`config.mk`:
```
export PLATFORM = ihp-sg13g2
export DESIGN_NAME = debounce_scheduler_flat
export DESIGN_NICKNAME = d
export VERILOG_FILES = /design/src/rtl/debounce_scheduler_if.sv /design/src/rtl/debounce_scheduler.sv /design/src/flat_wrapper.sv
export SDC_FILE = /design/constraint.sdc
export NUM_CORES = 1
export LEC_CHECK = 0
export BUFFER_PORTS_ARGS = -buffer_cell sg13g2_buf_2
export CAP_MARGIN = 15
export CORE_UTILIZATION = 53
export DETAILED_ROUTE_END_ITERATION = 16
export PLACE_DENSITY = 0.81
export SYNTH_ARGS = -nofsm -noshare
export SYNTH_HDL_FRONTEND = slang
export SYNTH_SLANG_ARGS = --single-unit
```
`constraint.sdc`:
```
create_clock -name sys_clk -period 1.35 [get_ports sys_clk]
set_input_delay 0.27 -clock sys_clk [delete_from_list [all_inputs] [get_ports sys_clk]]
set_output_delay 0.27 -clock sys_clk [all_outputs]
set_load 0.1 [all_outputs]
```
`src/rtl/debounce_scheduler_if.sv`:
```
// Key-scan bus between the debounce scheduler and the user logic.
// The scheduler takes the slave side: it reads enable and the raw keys and
// drives the debounced level, the press/release pulses and the scan status.
interface debounce_scheduler_if #(
   parameter int NUM_KEYS = 4
);
   localparam int IDX_W = $clog2(NUM_KEYS);

   logic                enable;
   logic [NUM_KEYS-1:0] key_in;
   logic [NUM_KEYS-1:0] key_level;
   logic [NUM_KEYS-1:0] key_press;
   logic [NUM_KEYS-1:0] key_release;
   logic                scan_tick;
   logic [IDX_W-1:0]    scan_idx;

   modport master (
      output enable,
      output key_in,
      input  key_level,
      input  key_press,
      input  key_release,
      input  scan_tick,
      input  scan_idx
   );

   modport slave (
      input  enable,
      input  key_in,
      output key_level,
      output key_press,
      output key_release,
      output scan_tick,
      output scan_idx
   );
endinterface

```
`src/rtl/debounce_scheduler.sv`:
```
// Multi-key debounce controller. One shared divider produces a service tick;
// each tick services one channel in round-robin order, so every key is
// sampled at SAMPLE_FREQ. A channel accepts a level change only after
// STABLE_N consecutive equal samples.
// Build option: define DEBOUNCE_REPEAT_EN to add per-key auto-repeat of
// key_press every REPEAT_SAMPLES all-ones services while a key is held.
//
// state       | meaning
// ------------+--------------------------------------------------
// ST_RELEASED | debounced level 0, waiting for STABLE_N ones
// ST_PRESSED  | debounced level 1, waiting for STABLE_N zeros
module debounce_scheduler #(
   parameter int SYS_CLK_FREQ   = 100_000_000,
   parameter int SAMPLE_FREQ    = 1_000,
   parameter int NUM_KEYS       = 4,
   parameter int STABLE_N       = 8,
   parameter int REPEAT_SAMPLES = 64
) (
   input  logic                  sys_clk,
   input  logic                  sys_rst_n,
   debounce_scheduler_if.slave   kbus
);

   localparam int CNT_MAX = SYS_CLK_FREQ / (SAMPLE_FREQ * NUM_KEYS);
   localparam int CNT_W   = (CNT_MAX < 2) ? 1 : $clog2(CNT_MAX);
   localparam int IDX_W   = $clog2(NUM_KEYS);

   localparam logic [CNT_W-1:0] CNT_LAST = CNT_W'(CNT_MAX - 1);
   localparam logic [IDX_W-1:0] IDX_LAST = IDX_W'(NUM_KEYS - 1);

   generate
      if (CNT_MAX < 2) begin : g_bad_cnt_max
         $error("debounce_scheduler: divider ratio below 2, sample rate too high");
      end
      if (NUM_KEYS < 2 || NUM_KEYS > 16) begin : g_bad_num_keys
         $error("debounce_scheduler: NUM_KEYS must be 2..16");
      end
      if (STABLE_N < 2 || STABLE_N > 32) begin : g_bad_stable_n
         $error("debounce_scheduler: STABLE_N must be 2..32");
      end
      if (REPEAT_SAMPLES < 1) begin : g_bad_repeat
         $error("debounce_scheduler: REPEAT_SAMPLES must be at least 1");
      end
   endgenerate

   typedef enum logic {
      ST_RELEASED = 1'b0,
      ST_PRESSED  = 1'b1
   } key_state_t;

   logic [CNT_W-1:0]    div_cnt_q;
   logic                scan_tick_q;
   logic [IDX_W-1:0]    scan_idx_q;
   logic [NUM_KEYS-1:0] sync1_q;
   logic [NUM_KEYS-1:0] sync2_q;
   logic [STABLE_N-1:0] sr_q [NUM_KEYS];
   key_state_t          ch_state_q [NUM_KEYS];
   logic [NUM_KEYS-1:0] key_level_q;
   logic [NUM_KEYS-1:0] key_press_q;
   logic [NUM_KEYS-1:0] key_release_q;

   logic [STABLE_N-1:0] svc_sr;
   logic                svc_ones;
   logic                svc_zeros;

`ifdef DEBOUNCE_REPEAT_EN
   localparam int RPT_W = (REPEAT_SAMPLES < 2) ? 1 : $clog2(REPEAT_SAMPLES);
   localparam logic [RPT_W-1:0] RPT_LAST = RPT_W'(REPEAT_SAMPLES - 1);

   logic [RPT_W-1:0]    rpt_cnt_q [NUM_KEYS];
`endif

   // Shared tick divider; disabling clears it so a restart always waits a full period.
   always_ff @(posedge sys_clk or negedge sys_rst_n) begin
      if (!sys_rst_n) begin
         div_cnt_q   <= '0;
         scan_tick_q <= 1'b0;
      end else if (!kbus.enable) begin
         div_cnt_q   <= '0;
         scan_tick_q <= 1'b0;
      end else if (div_cnt_q == CNT_LAST) begin
         div_cnt_q   <= '0;
         scan_tick_q <= 1'b1;
      end else begin
         div_cnt_q   <= div_cnt_q + CNT_W'(1);
         scan_tick_q <= 1'b0;
      end
   end

   // Two-flop synchronizer for the asynchronous raw key levels.
   always_ff @(posedge sys_clk or negedge sys_rst_n) begin
      if (!sys_rst_n) begin
         sync1_q <= '0;
         sync2_q <= '0;
      end else begin
         sync1_q <= kbus.key_in;
         sync2_q <= sync1_q;
      end
   end

   // Shift history of the channel being serviced, including the new sample.
   always_comb begin
      svc_sr    = '0;
      svc_sr    = {sr_q[scan_idx_q][STABLE_N-2:0], sync2_q[scan_idx_q]};
      svc_ones  = &svc_sr;
      svc_zeros = ~|svc_sr;
   end

   // Round-robin service: shift the sample in, advance the channel FSM, pulse outputs.
   always_ff @(posedge sys_clk or negedge sys_rst_n) begin
      if (!sys_rst_n) begin
         scan_idx_q    <= '0;
         key_level_q   <= '0;
         key_press_q   <= '0;
         key_release_q <= '0;
         for (int k = 0; k < NUM_KEYS; k++) begin
            sr_q[k]       <= '0;
            ch_state_q[k] <= ST_RELEASED;
`ifdef DEBOUNCE_REPEAT_EN
            rpt_cnt_q[k]  <= '0;
`endif
         end
      end else begin
         key_press_q   <= '0;
         key_release_q <= '0;
         if (scan_tick_q) begin
            sr_q[scan_idx_q] <= svc_sr;
            scan_idx_q       <= (scan_idx_q == IDX_LAST) ? '0 : scan_idx_q + IDX_W'(1);
            if (ch_state_q[scan_idx_q] == ST_RELEASED) begin
               if (svc_ones) begin
                  ch_state_q[scan_idx_q]  <= ST_PRESSED;
                  key_level_q[scan_idx_q] <= 1'b1;
                  key_press_q[scan_idx_q] <= 1'b1;
`ifdef DEBOUNCE_REPEAT_EN
                  rpt_cnt_q[scan_idx_q]   <= '0;
`endif
               end
            end else begin
               if (svc_zeros) begin
                  ch_state_q[scan_idx_q]    <= ST_RELEASED;
                  key_level_q[scan_idx_q]   <= 1'b0;
                  key_release_q[scan_idx_q] <= 1'b1;
`ifdef DEBOUNCE_REPEAT_EN
                  rpt_cnt_q[scan_idx_q]     <= '0;
               end else if (svc_ones) begin
                  // Held key: every REPEAT_SAMPLES-th all-ones service re-fires key_press.
                  if (rpt_cnt_q[scan_idx_q] == RPT_LAST) begin
                     rpt_cnt_q[scan_idx_q]   <= '0;
                     key_press_q[scan_idx_q] <= 1'b1;
                  end else begin
                     rpt_cnt_q[scan_idx_q] <= rpt_cnt_q[scan_idx_q] + RPT_W'(1);
                  end
`endif
               end
            end
         end
      end
   end

   assign kbus.scan_tick   = scan_tick_q;
   assign kbus.scan_idx    = scan_idx_q;
   assign kbus.key_level   = key_level_q;
   assign kbus.key_press   = key_press_q;
   assign kbus.key_release = key_release_q;

endmodule

```
`src/flat_wrapper.sv`:
```
// flat-port wrapper written by rule: the top's interface ports become plain ports
module debounce_scheduler_flat 
#(
   parameter int SYS_CLK_FREQ   = 100_000_000,
   parameter int SAMPLE_FREQ    = 1_000,
   parameter int NUM_KEYS       = 4,
   parameter int STABLE_N       = 8,
   parameter int REPEAT_SAMPLES = 64
)
  (sys_clk, sys_rst_n, kbus_enable, kbus_key_in, kbus_key_level, kbus_key_press, kbus_key_release, kbus_scan_tick, kbus_scan_idx);
  debounce_scheduler_if #(.NUM_KEYS(NUM_KEYS)) kbus_i ();
  input  logic sys_clk;
  input  logic sys_rst_n;
  input wire logic [$bits(kbus_i.enable)-1:0] kbus_enable;
  input wire logic [$bits(kbus_i.key_in)-1:0] kbus_key_in;
  output wire logic [$bits(kbus_i.key_level)-1:0] kbus_key_level;
  output wire logic [$bits(kbus_i.key_press)-1:0] kbus_key_press;
  output wire logic [$bits(kbus_i.key_release)-1:0] kbus_key_release;
  output wire logic [$bits(kbus_i.scan_tick)-1:0] kbus_scan_tick;
  output wire logic [$bits(kbus_i.scan_idx)-1:0] kbus_scan_idx;
  assign kbus_i.enable = kbus_enable;
  assign kbus_i.key_in = kbus_key_in;
  assign kbus_key_level = kbus_i.key_level;
  assign kbus_key_press = kbus_i.key_press;
  assign kbus_key_release = kbus_i.key_release;
  assign kbus_scan_tick = kbus_i.scan_tick;
  assign kbus_scan_idx = kbus_i.scan_idx;
  debounce_scheduler #(.SYS_CLK_FREQ(SYS_CLK_FREQ), .SAMPLE_FREQ(SAMPLE_FREQ), .NUM_KEYS(NUM_KEYS), .STABLE_N(STABLE_N), .REPEAT_SAMPLES(REPEAT_SAMPLES)) u_core (.sys_clk(sys_clk), .sys_rst_n(sys_rst_n), .kbus(kbus_i));
endmodule
```
==> results_dict.tcl, run 1 <==
set metrics [dict create \
    fillers 435 \
    seq_area_frac_synth 0.625 \
    synth-xor-area-share 0.0430 \
    mostFrequentLayoutCells "dfrbpq_1, buf_1, buf_2" \
    wl_metal4_um 218 \
    initial_core_util 0.548 \
    hold_viol 0 \
    fin_crit_sh 0.971 \
    yosysTopAreaCell "dfrbpq_1" \
    crit_type "reg2reg" \
    fin_skew_ns 0.00357 \
    drtIter0Drc 89 \
    die_x_um 136 \
    std_cell_rows 26 \
    synth-seq-cells 69 \
    min_period_ns 1.31 \
    top_layer_used "Metal4" \
    run_status "complete, but fails checks" \
    die_area_mm2 0.0185 \
    antennaDiodeCount 0 \
    critPathLaunchType "flip-flop" \
    grt_pass1_wl_mm 12.8 \
    num_vias 1874 \
    grt_remaining_overflow 0 \
    grt_use_total 0.0643 \
    multi_input_area_mm2 0.00184 \
    yosysWarnings 1 \
    synth-compound-area-share 0.0195 \
    routedWlPerCell_um 26.0 \
    layout.cells.most_common "dfrbpq_1" \
    post-route-drc-count 0 \
    fin_area_mm2 0.00641 \
    leakage_nw 261 \
    grt_antenna_before_repair 0 \
    place_area_mm2 0.00576 \
    slew_headroom 0.896 \
    ir_worst_vdd_uv 5900 \
    synth_top_area_frac 0.625 \
    finalSetupViolCount 0 \
    coreArea_mm2 0.00986 \
    dpl.hpwl_mm 5.98 \
    max_freq_mhz 762 \
    clkLatencyLatePin_ns 0.33 \
    synthFlopType "dfrbpq_1" \
    p_total_mw 4.37 \
    yosys-top-cells-area "dfrbpq_1, mux2_1, mux4_1" \
    ios 22 \
    synth_nets 226 \
    p_per_area_mw_per_mm2 682 \
    maxCapViolCount 0 \
    syn_inst 219 \
    synth_simple_gate_area_frac 0.127 \
    violations "fanout limit" \
    syn_avg_cell_area_um2 24.7 \
    wl_mm 8.14 \
    die_h_um 136 \
    grt_setup_unrepaired "true" \
    worstPathRequired_ns 1.56 \
    synth_cell_type_count 27 \
    syn_to_final_growth_pct 18.6 \
    grt_pass1_vias 1943 \
    clock-root-buffer "buf_4" \
    final_antenna_net_count 0 \
    cts_tree "done" \
    drv_fanout 1 \
    final_nets 307 \
    clock_sink_count 69 \
    drive_gt1_frac 0.195 \
    clkTransAtPathRegs_ns 0.03 \
    metal3WireLength_mm 3.42 \
    arrival_ns 1.52 \
    io_buffers 21 \
    drtPass1Iterations 4 \
    finalWeightedCongestion 0.475 \
    crit_fanout 7 \
    htree_num_levels 4 \
    n_tap_cell 0 \
    vias_per_cell 5.99 \
    hold_ws_ns 0.116 \
    slew_viol_final 0 \
    clockBufferDepth 2 \
    final-seq-area_mm2 0.00338 \
    min_path_type "in2reg" \
    synthMuxAreaShare 0.147 \
    end_kind "flip-flop" \
    grt_max_degree 17 \
    synth_comb_area_leader "multiplexers" \
    metal2_length_mm 4.50 \
    synth_area_mm2 0.00541 \
    worst_slew_pin_slew_ns 0.262 \
    cts_inserted_buffers 17 \
]
## Yosys cell counts (all sizes together), types with 2 or more instances
cell / n
mux2: 25
nand3: 6
dfrbpq: 69
and4: 2
mux4: 9
xnor2: 7
nand4: 6
nor3: 5
inv: 9
nor4: 6
and2: 11
nor2b: 7
nand2b: 2
buf: 9
a21o: 4
nand2: 12
o21ai: 5
nor2: 12
xor2: 9
or2: 2
## cells by family after synthesis
kind of cell	after synthesis
buffers and inverters	18
AO/OA/AOI/OAI	10
flip-flops	69
AND/OR/NAND/NOR	72
multiplexers	34
XOR/XNOR	16
## state kept, by name (all words and copies together) (netlist names)
register and count:
u_core.div_cnt_q 15, u_core.kbus.key_release 4, u_core.sync2_q 4, u_core.sr_q 28
u_core.kbus.scan_tick 1, u_core.kbus.key_level 4, u_core.kbus.key_press 4, u_core.ch_state_q 3
u_core.sync1_q 4, u_core.kbus.scan_idx 2
## final timing paths
check,startpoint,end,depth (start not counted),slack (ns)
min reg2reg,u_core.sync1_q[0]$_DFF_PN0_,u_core.sync2_q[0]$_DFF_PN0_,0,0.19
max,u_core.kbus.scan_idx[1]$_DFFE_PN0P_,u_core.kbus.key_level[2]$_DFFE_PN0P_,6,0.04
min in group asynchronous,sys_rst_n,u_core.sync1_q[3]$_DFF_PN0_,1,0.14
max in group asynchronous,sys_rst_n,u_core.div_cnt_q[9]$_DFF_PN0_,3,0.77
max reg2reg,u_core.kbus.scan_idx[1]$_DFFE_PN0P_,u_core.kbus.key_level[2]$_DFFE_PN0P_,6,0.04
min,kbus_enable,u_core.div_cnt_q[12]$_DFF_PN0_,2,0.12
## per-stage QoR
step | instances | worst slack (ns) | utilization | setup TNS, ns
6_report | 313 | 0.0385 | 0.650 | 0
4_1_cts | 299 | 0.00423 | 0.634 | 0
3_3_place_gp | 265 | 0.0367 | 0.584 | 0
3_5_place_dp | 265 | 0.0151 | 0.584 | 0
5_1_grt | 313 | -0.0332 | 0.650 | -0.0869
2_1_floorplan | 219 | -0.0706 | - | -0.359
## per-layer routing
layer,global-route usage,vias up
Metal5,0,-
Metal4,0.00178,0
Metal3,0.100,27
Metal2,0.162,838
Metal1,-,1009
## final cells by class
class / instances / share of cell area
Sequential cell: 69 / 0.528
Multi-Input combinational cell: 132 / 0.286
Timing Repair Buffer: 71 / 0.103
Clock buffer: 21 / 0.0657
Clock inverter: 11 / 0.00934
Inverter: 9 / 0.00764
## where the power goes
part,internal (mW),switching [mW]
Combinational,0.0268,0.0373
Clock,0.949,0.577
Sequential,2.77,0.00730
## critical path: stages (launching register included)
cell and delay (ns):
dfrbpq_2 0.22, buf_8 0.11, mux4_1 0.28, nor2_2 0.09, nand3_1 0.20, nor4_2 0.20, o21ai_1 0.09
## what timing repair did
| item | in CTS | in global routing |
|---|---|---|
| endpoints found under the hold margin | 0 | 4 |
| hold buffers | 0 | 4 |
| resized for setup | 0 | 1 |
| setup endpoints to repair | 1 | 15 |
| pin swaps | 2 | 4 |
| setup buffers | 2 | 10 |
Power figures use the tool's default switching activity.
==> run 2: changes to the inputs <==
RECOVER_POWER = 50   (was default)
==> run 2 against run 1 <==
Compared with the run above: the flow still finishes with violations (fanout limit); register-to-register slack about the same; sequential share of layout area rose by 0.090 points; total power about the same; clock skew about the same; global-route usage unchanged; wire length hardly changed; worst hold slack got worse by 0.0012 ns; count of clock-buffer cells in the layout stayed put; core utilization fell by 0.11 points; via count down 0.43%; critical path type unchanged; largest cell class unchanged.
==> results_dict.tcl, run 2 (synthesized netlist as in run 1, its figures left out) <==
set metrics [dict create \
    slew_headroom 0.896 \
    cp_slowest_cell "dfrbpq_2" \
    cpMostUsedCell "nand4_1" \
    maxCapViolCount 0 \
    clock-root-buffer "buf_4" \
    fin_area_mm2 0.00640 \
    syn_to_final_growth_pct 18.4 \
    slew_viol_final 0 \
    r2r_start "u_core.kbus.scan_idx[0]$_DFFE_PN0P_" \
    wl_mm 8.13 \
    place_area_mm2 0.00576 \
    metal2_length_mm 4.60 \
    slowest_delay_ns 0.23 \
    max_freq_mhz 765 \
    die_h_um 136 \
    dpl.hpwl_mm 5.98 \
    finalWeightedCongestion 0.475 \
    p_per_area_mw_per_mm2 683 \
    num_vias 1866 \
    hold_ws_ns 0.115 \
    clkTransAtPathRegs_ns 0.03 \
    setup_ws_ns 0.0425 \
    mostFrequentLayoutCells "dfrbpq_1, buf_1, mux2_1" \
    worstPathRequired_ns 1.56 \
    path_cells "buf_8 > buf_1 > mux4_1 > nand4_1 > nor3_2 > nand4_1 > a21oi_1" \
    ir_worst_vdd_uv 5910 \
    clock_sink_count 69 \
    end_kind "flip-flop" \
    fillers 437 \
    final-seq-area_mm2 0.00338 \
    run_status "complete, but fails checks" \
    place_ws_ns 0.0151 \
    std_cell_rows 26 \
    hold_end "u_core.div_cnt_q[12]$_DFF_PN0_" \
    n_tap_cell 0 \
    post-route-drc-count 0 \
    metal3WireLength_mm 3.43 \
    min_path_type "in2reg" \
    critPathLaunchType "flip-flop" \
    wl_metal4_um 107 \
    cts_inserted_buffers 17 \
    drtIter0Drc 67 \
    cts_tree "done" \
    r2r_cells 7 \
    antennaDiodeCount 0 \
    fin_crit_sh 0.969 \
    ios 22 \
    regToRegSetupSlack_ns 0.04 \
    whs_path_depth 2 \
    fin_skew_ns 0.00392 \
    drtPass1Iterations 4 \
    min-delay-start "kbus_enable" \
    grt_antenna_before_repair 0 \
    crit_type "reg2reg" \
    die_x_um 136 \
    layout.cells.most_common "dfrbpq_1" \
    multi_input_area_mm2 0.00184 \
    coreArea_mm2 0.00986 \
    worst_slew_pin_slew_ns 0.262 \
    grt_remaining_overflow 0 \
    r2r-end "u_core.kbus.key_level[3]$_DFFE_PN0P_" \
    grt_max_degree 17 \
    grt_pass1_vias 1943 \
    largest_reg_flops 28 \
    htree_num_levels 4 \
    crit_fanout 7 \
    top_regs "u_core.sr_q x28, u_core.div_cnt_q x15" \
    finalSetupViolCount 0 \
    grt_setup_unrepaired "true" \
    routedWlPerCell_um 26.0 \
    min_period_ns 1.31 \
    regMostFlops "u_core.sr_q" \
    initial_core_util 0.548 \
    grt_use_total 0.0643 \
    final_antenna_net_count 0 \
    clockBufferDepth 2 \
    final_nets 307 \
    drv_fanout 1 \
    drive_gt1_frac 0.176 \
    violations "fanout limit" \
    vias_per_cell 5.96 \
    leakage_nw 261 \
    hold_viol 0 \
    io_buffers 21 \
    arrival_ns 1.52 \
    die_area_mm2 0.0185 \
    grt_pass1_wl_mm 12.8 \
    clkLatencyLatePin_ns 0.33 \
]
==> run 2: changes by cell type in the layout (fill, tap and decap cells not counted) <==
cell,before,now
buf_2,29,23
buf_1,38,44
==> run 2: where the power goes <==
group | internal (mW) | total, mW | switching, mW
sequential | 2.77 | 2.78 | 0.00742
clock | 0.950 | 1.53 | 0.578
combinational | 0.0249 | 0.0620 | 0.0371
total | 3.75 | 4.37 | 0.622
==> run 2: per-layer routing <==
metal	part of all wire	global-route usage	vias to the layer above
Metal2	0.57	0.162	836
Metal3	0.42	0.100	20
Metal1	-	-	1010
Metal5	0	0	-
Metal4	0.013	0.00178	0
==> run 2: per-stage QoR <==
step	setup TNS (ns)	power [mW]	std cells	utilization
2_1_floorplan	-0.359	2.82	219	-
3_3_place_gp	0	2.86	265	0.584
3_5_place_dp	0	2.87	265	0.584
4_1_cts	0	4.39	299	0.634
5_1_grt	-0.0869	4.50	313	0.649
6_report	0	4.37	313	0.649
==> run 2: final cells by class <==
| type | instances | share of cell area |
|---|---|---|
| Sequential cell | 69 | 0.529 |
| Multi-Input combinational cell | 132 | 0.287 |
| Timing Repair Buffer | 71 | 0.102 |
| Clock buffer | 21 | 0.0658 |
| Clock inverter | 11 | 0.00936 |
| Inverter | 9 | 0.00766 |
==> run 2: timing repair <==
item	4_1_cts	5_1_grt
pin swaps	2	4
setup buffers	2	10
hold buffers	0	4
hold endpoints to repair	0	4
resized for setup	0	1
setup endpoints to repair	1	15
==> run 2: worst max-delay path: cells and delay by family, from the launching register on <==
| family | cells | cell delay [ns] |
|---|---|---|
| buffers and inverters | 2 | 0.20 |
| flip-flops | 1 | 0.23 |
| multiplexers | 1 | 0.13 |
| AND/OR/NAND/NOR | 3 | 0.52 |
| AO/OA/AOI/OAI | 1 | 0.09 |
==> run 2: worst max-delay path by stage <==
stage | from | endpoint | slack [ns] | cells past startpoint
2_1_floorplan | u_core.kbus.scan_idx[1]$_DFFE_PN0P_ | u_core.ch_state_q[1]$_DFFE_PN0P_ | -0.07 | 7
3_3_place_gp | u_core.kbus.scan_idx[1]$_DFFE_PN0P_ | u_core.kbus.key_level[3]$_DFFE_PN0P_ | 0.04 | 6
3_5_place_dp | u_core.kbus.scan_idx[1]$_DFFE_PN0P_ | u_core.kbus.key_level[3]$_DFFE_PN0P_ | 0.02 | 6
4_1_cts | u_core.kbus.scan_idx[1]$_DFFE_PN0P_ | u_core.kbus.key_level[3]$_DFFE_PN0P_ | 0.004 | 6
5_1_grt | u_core.kbus.scan_idx[0]$_DFFE_PN0P_ | u_core.kbus.key_level[2]$_DFFE_PN0P_ | -0.03 | 7
6_report | u_core.kbus.scan_idx[0]$_DFFE_PN0P_ | u_core.kbus.key_level[3]$_DFFE_PN0P_ | 0.04 | 7
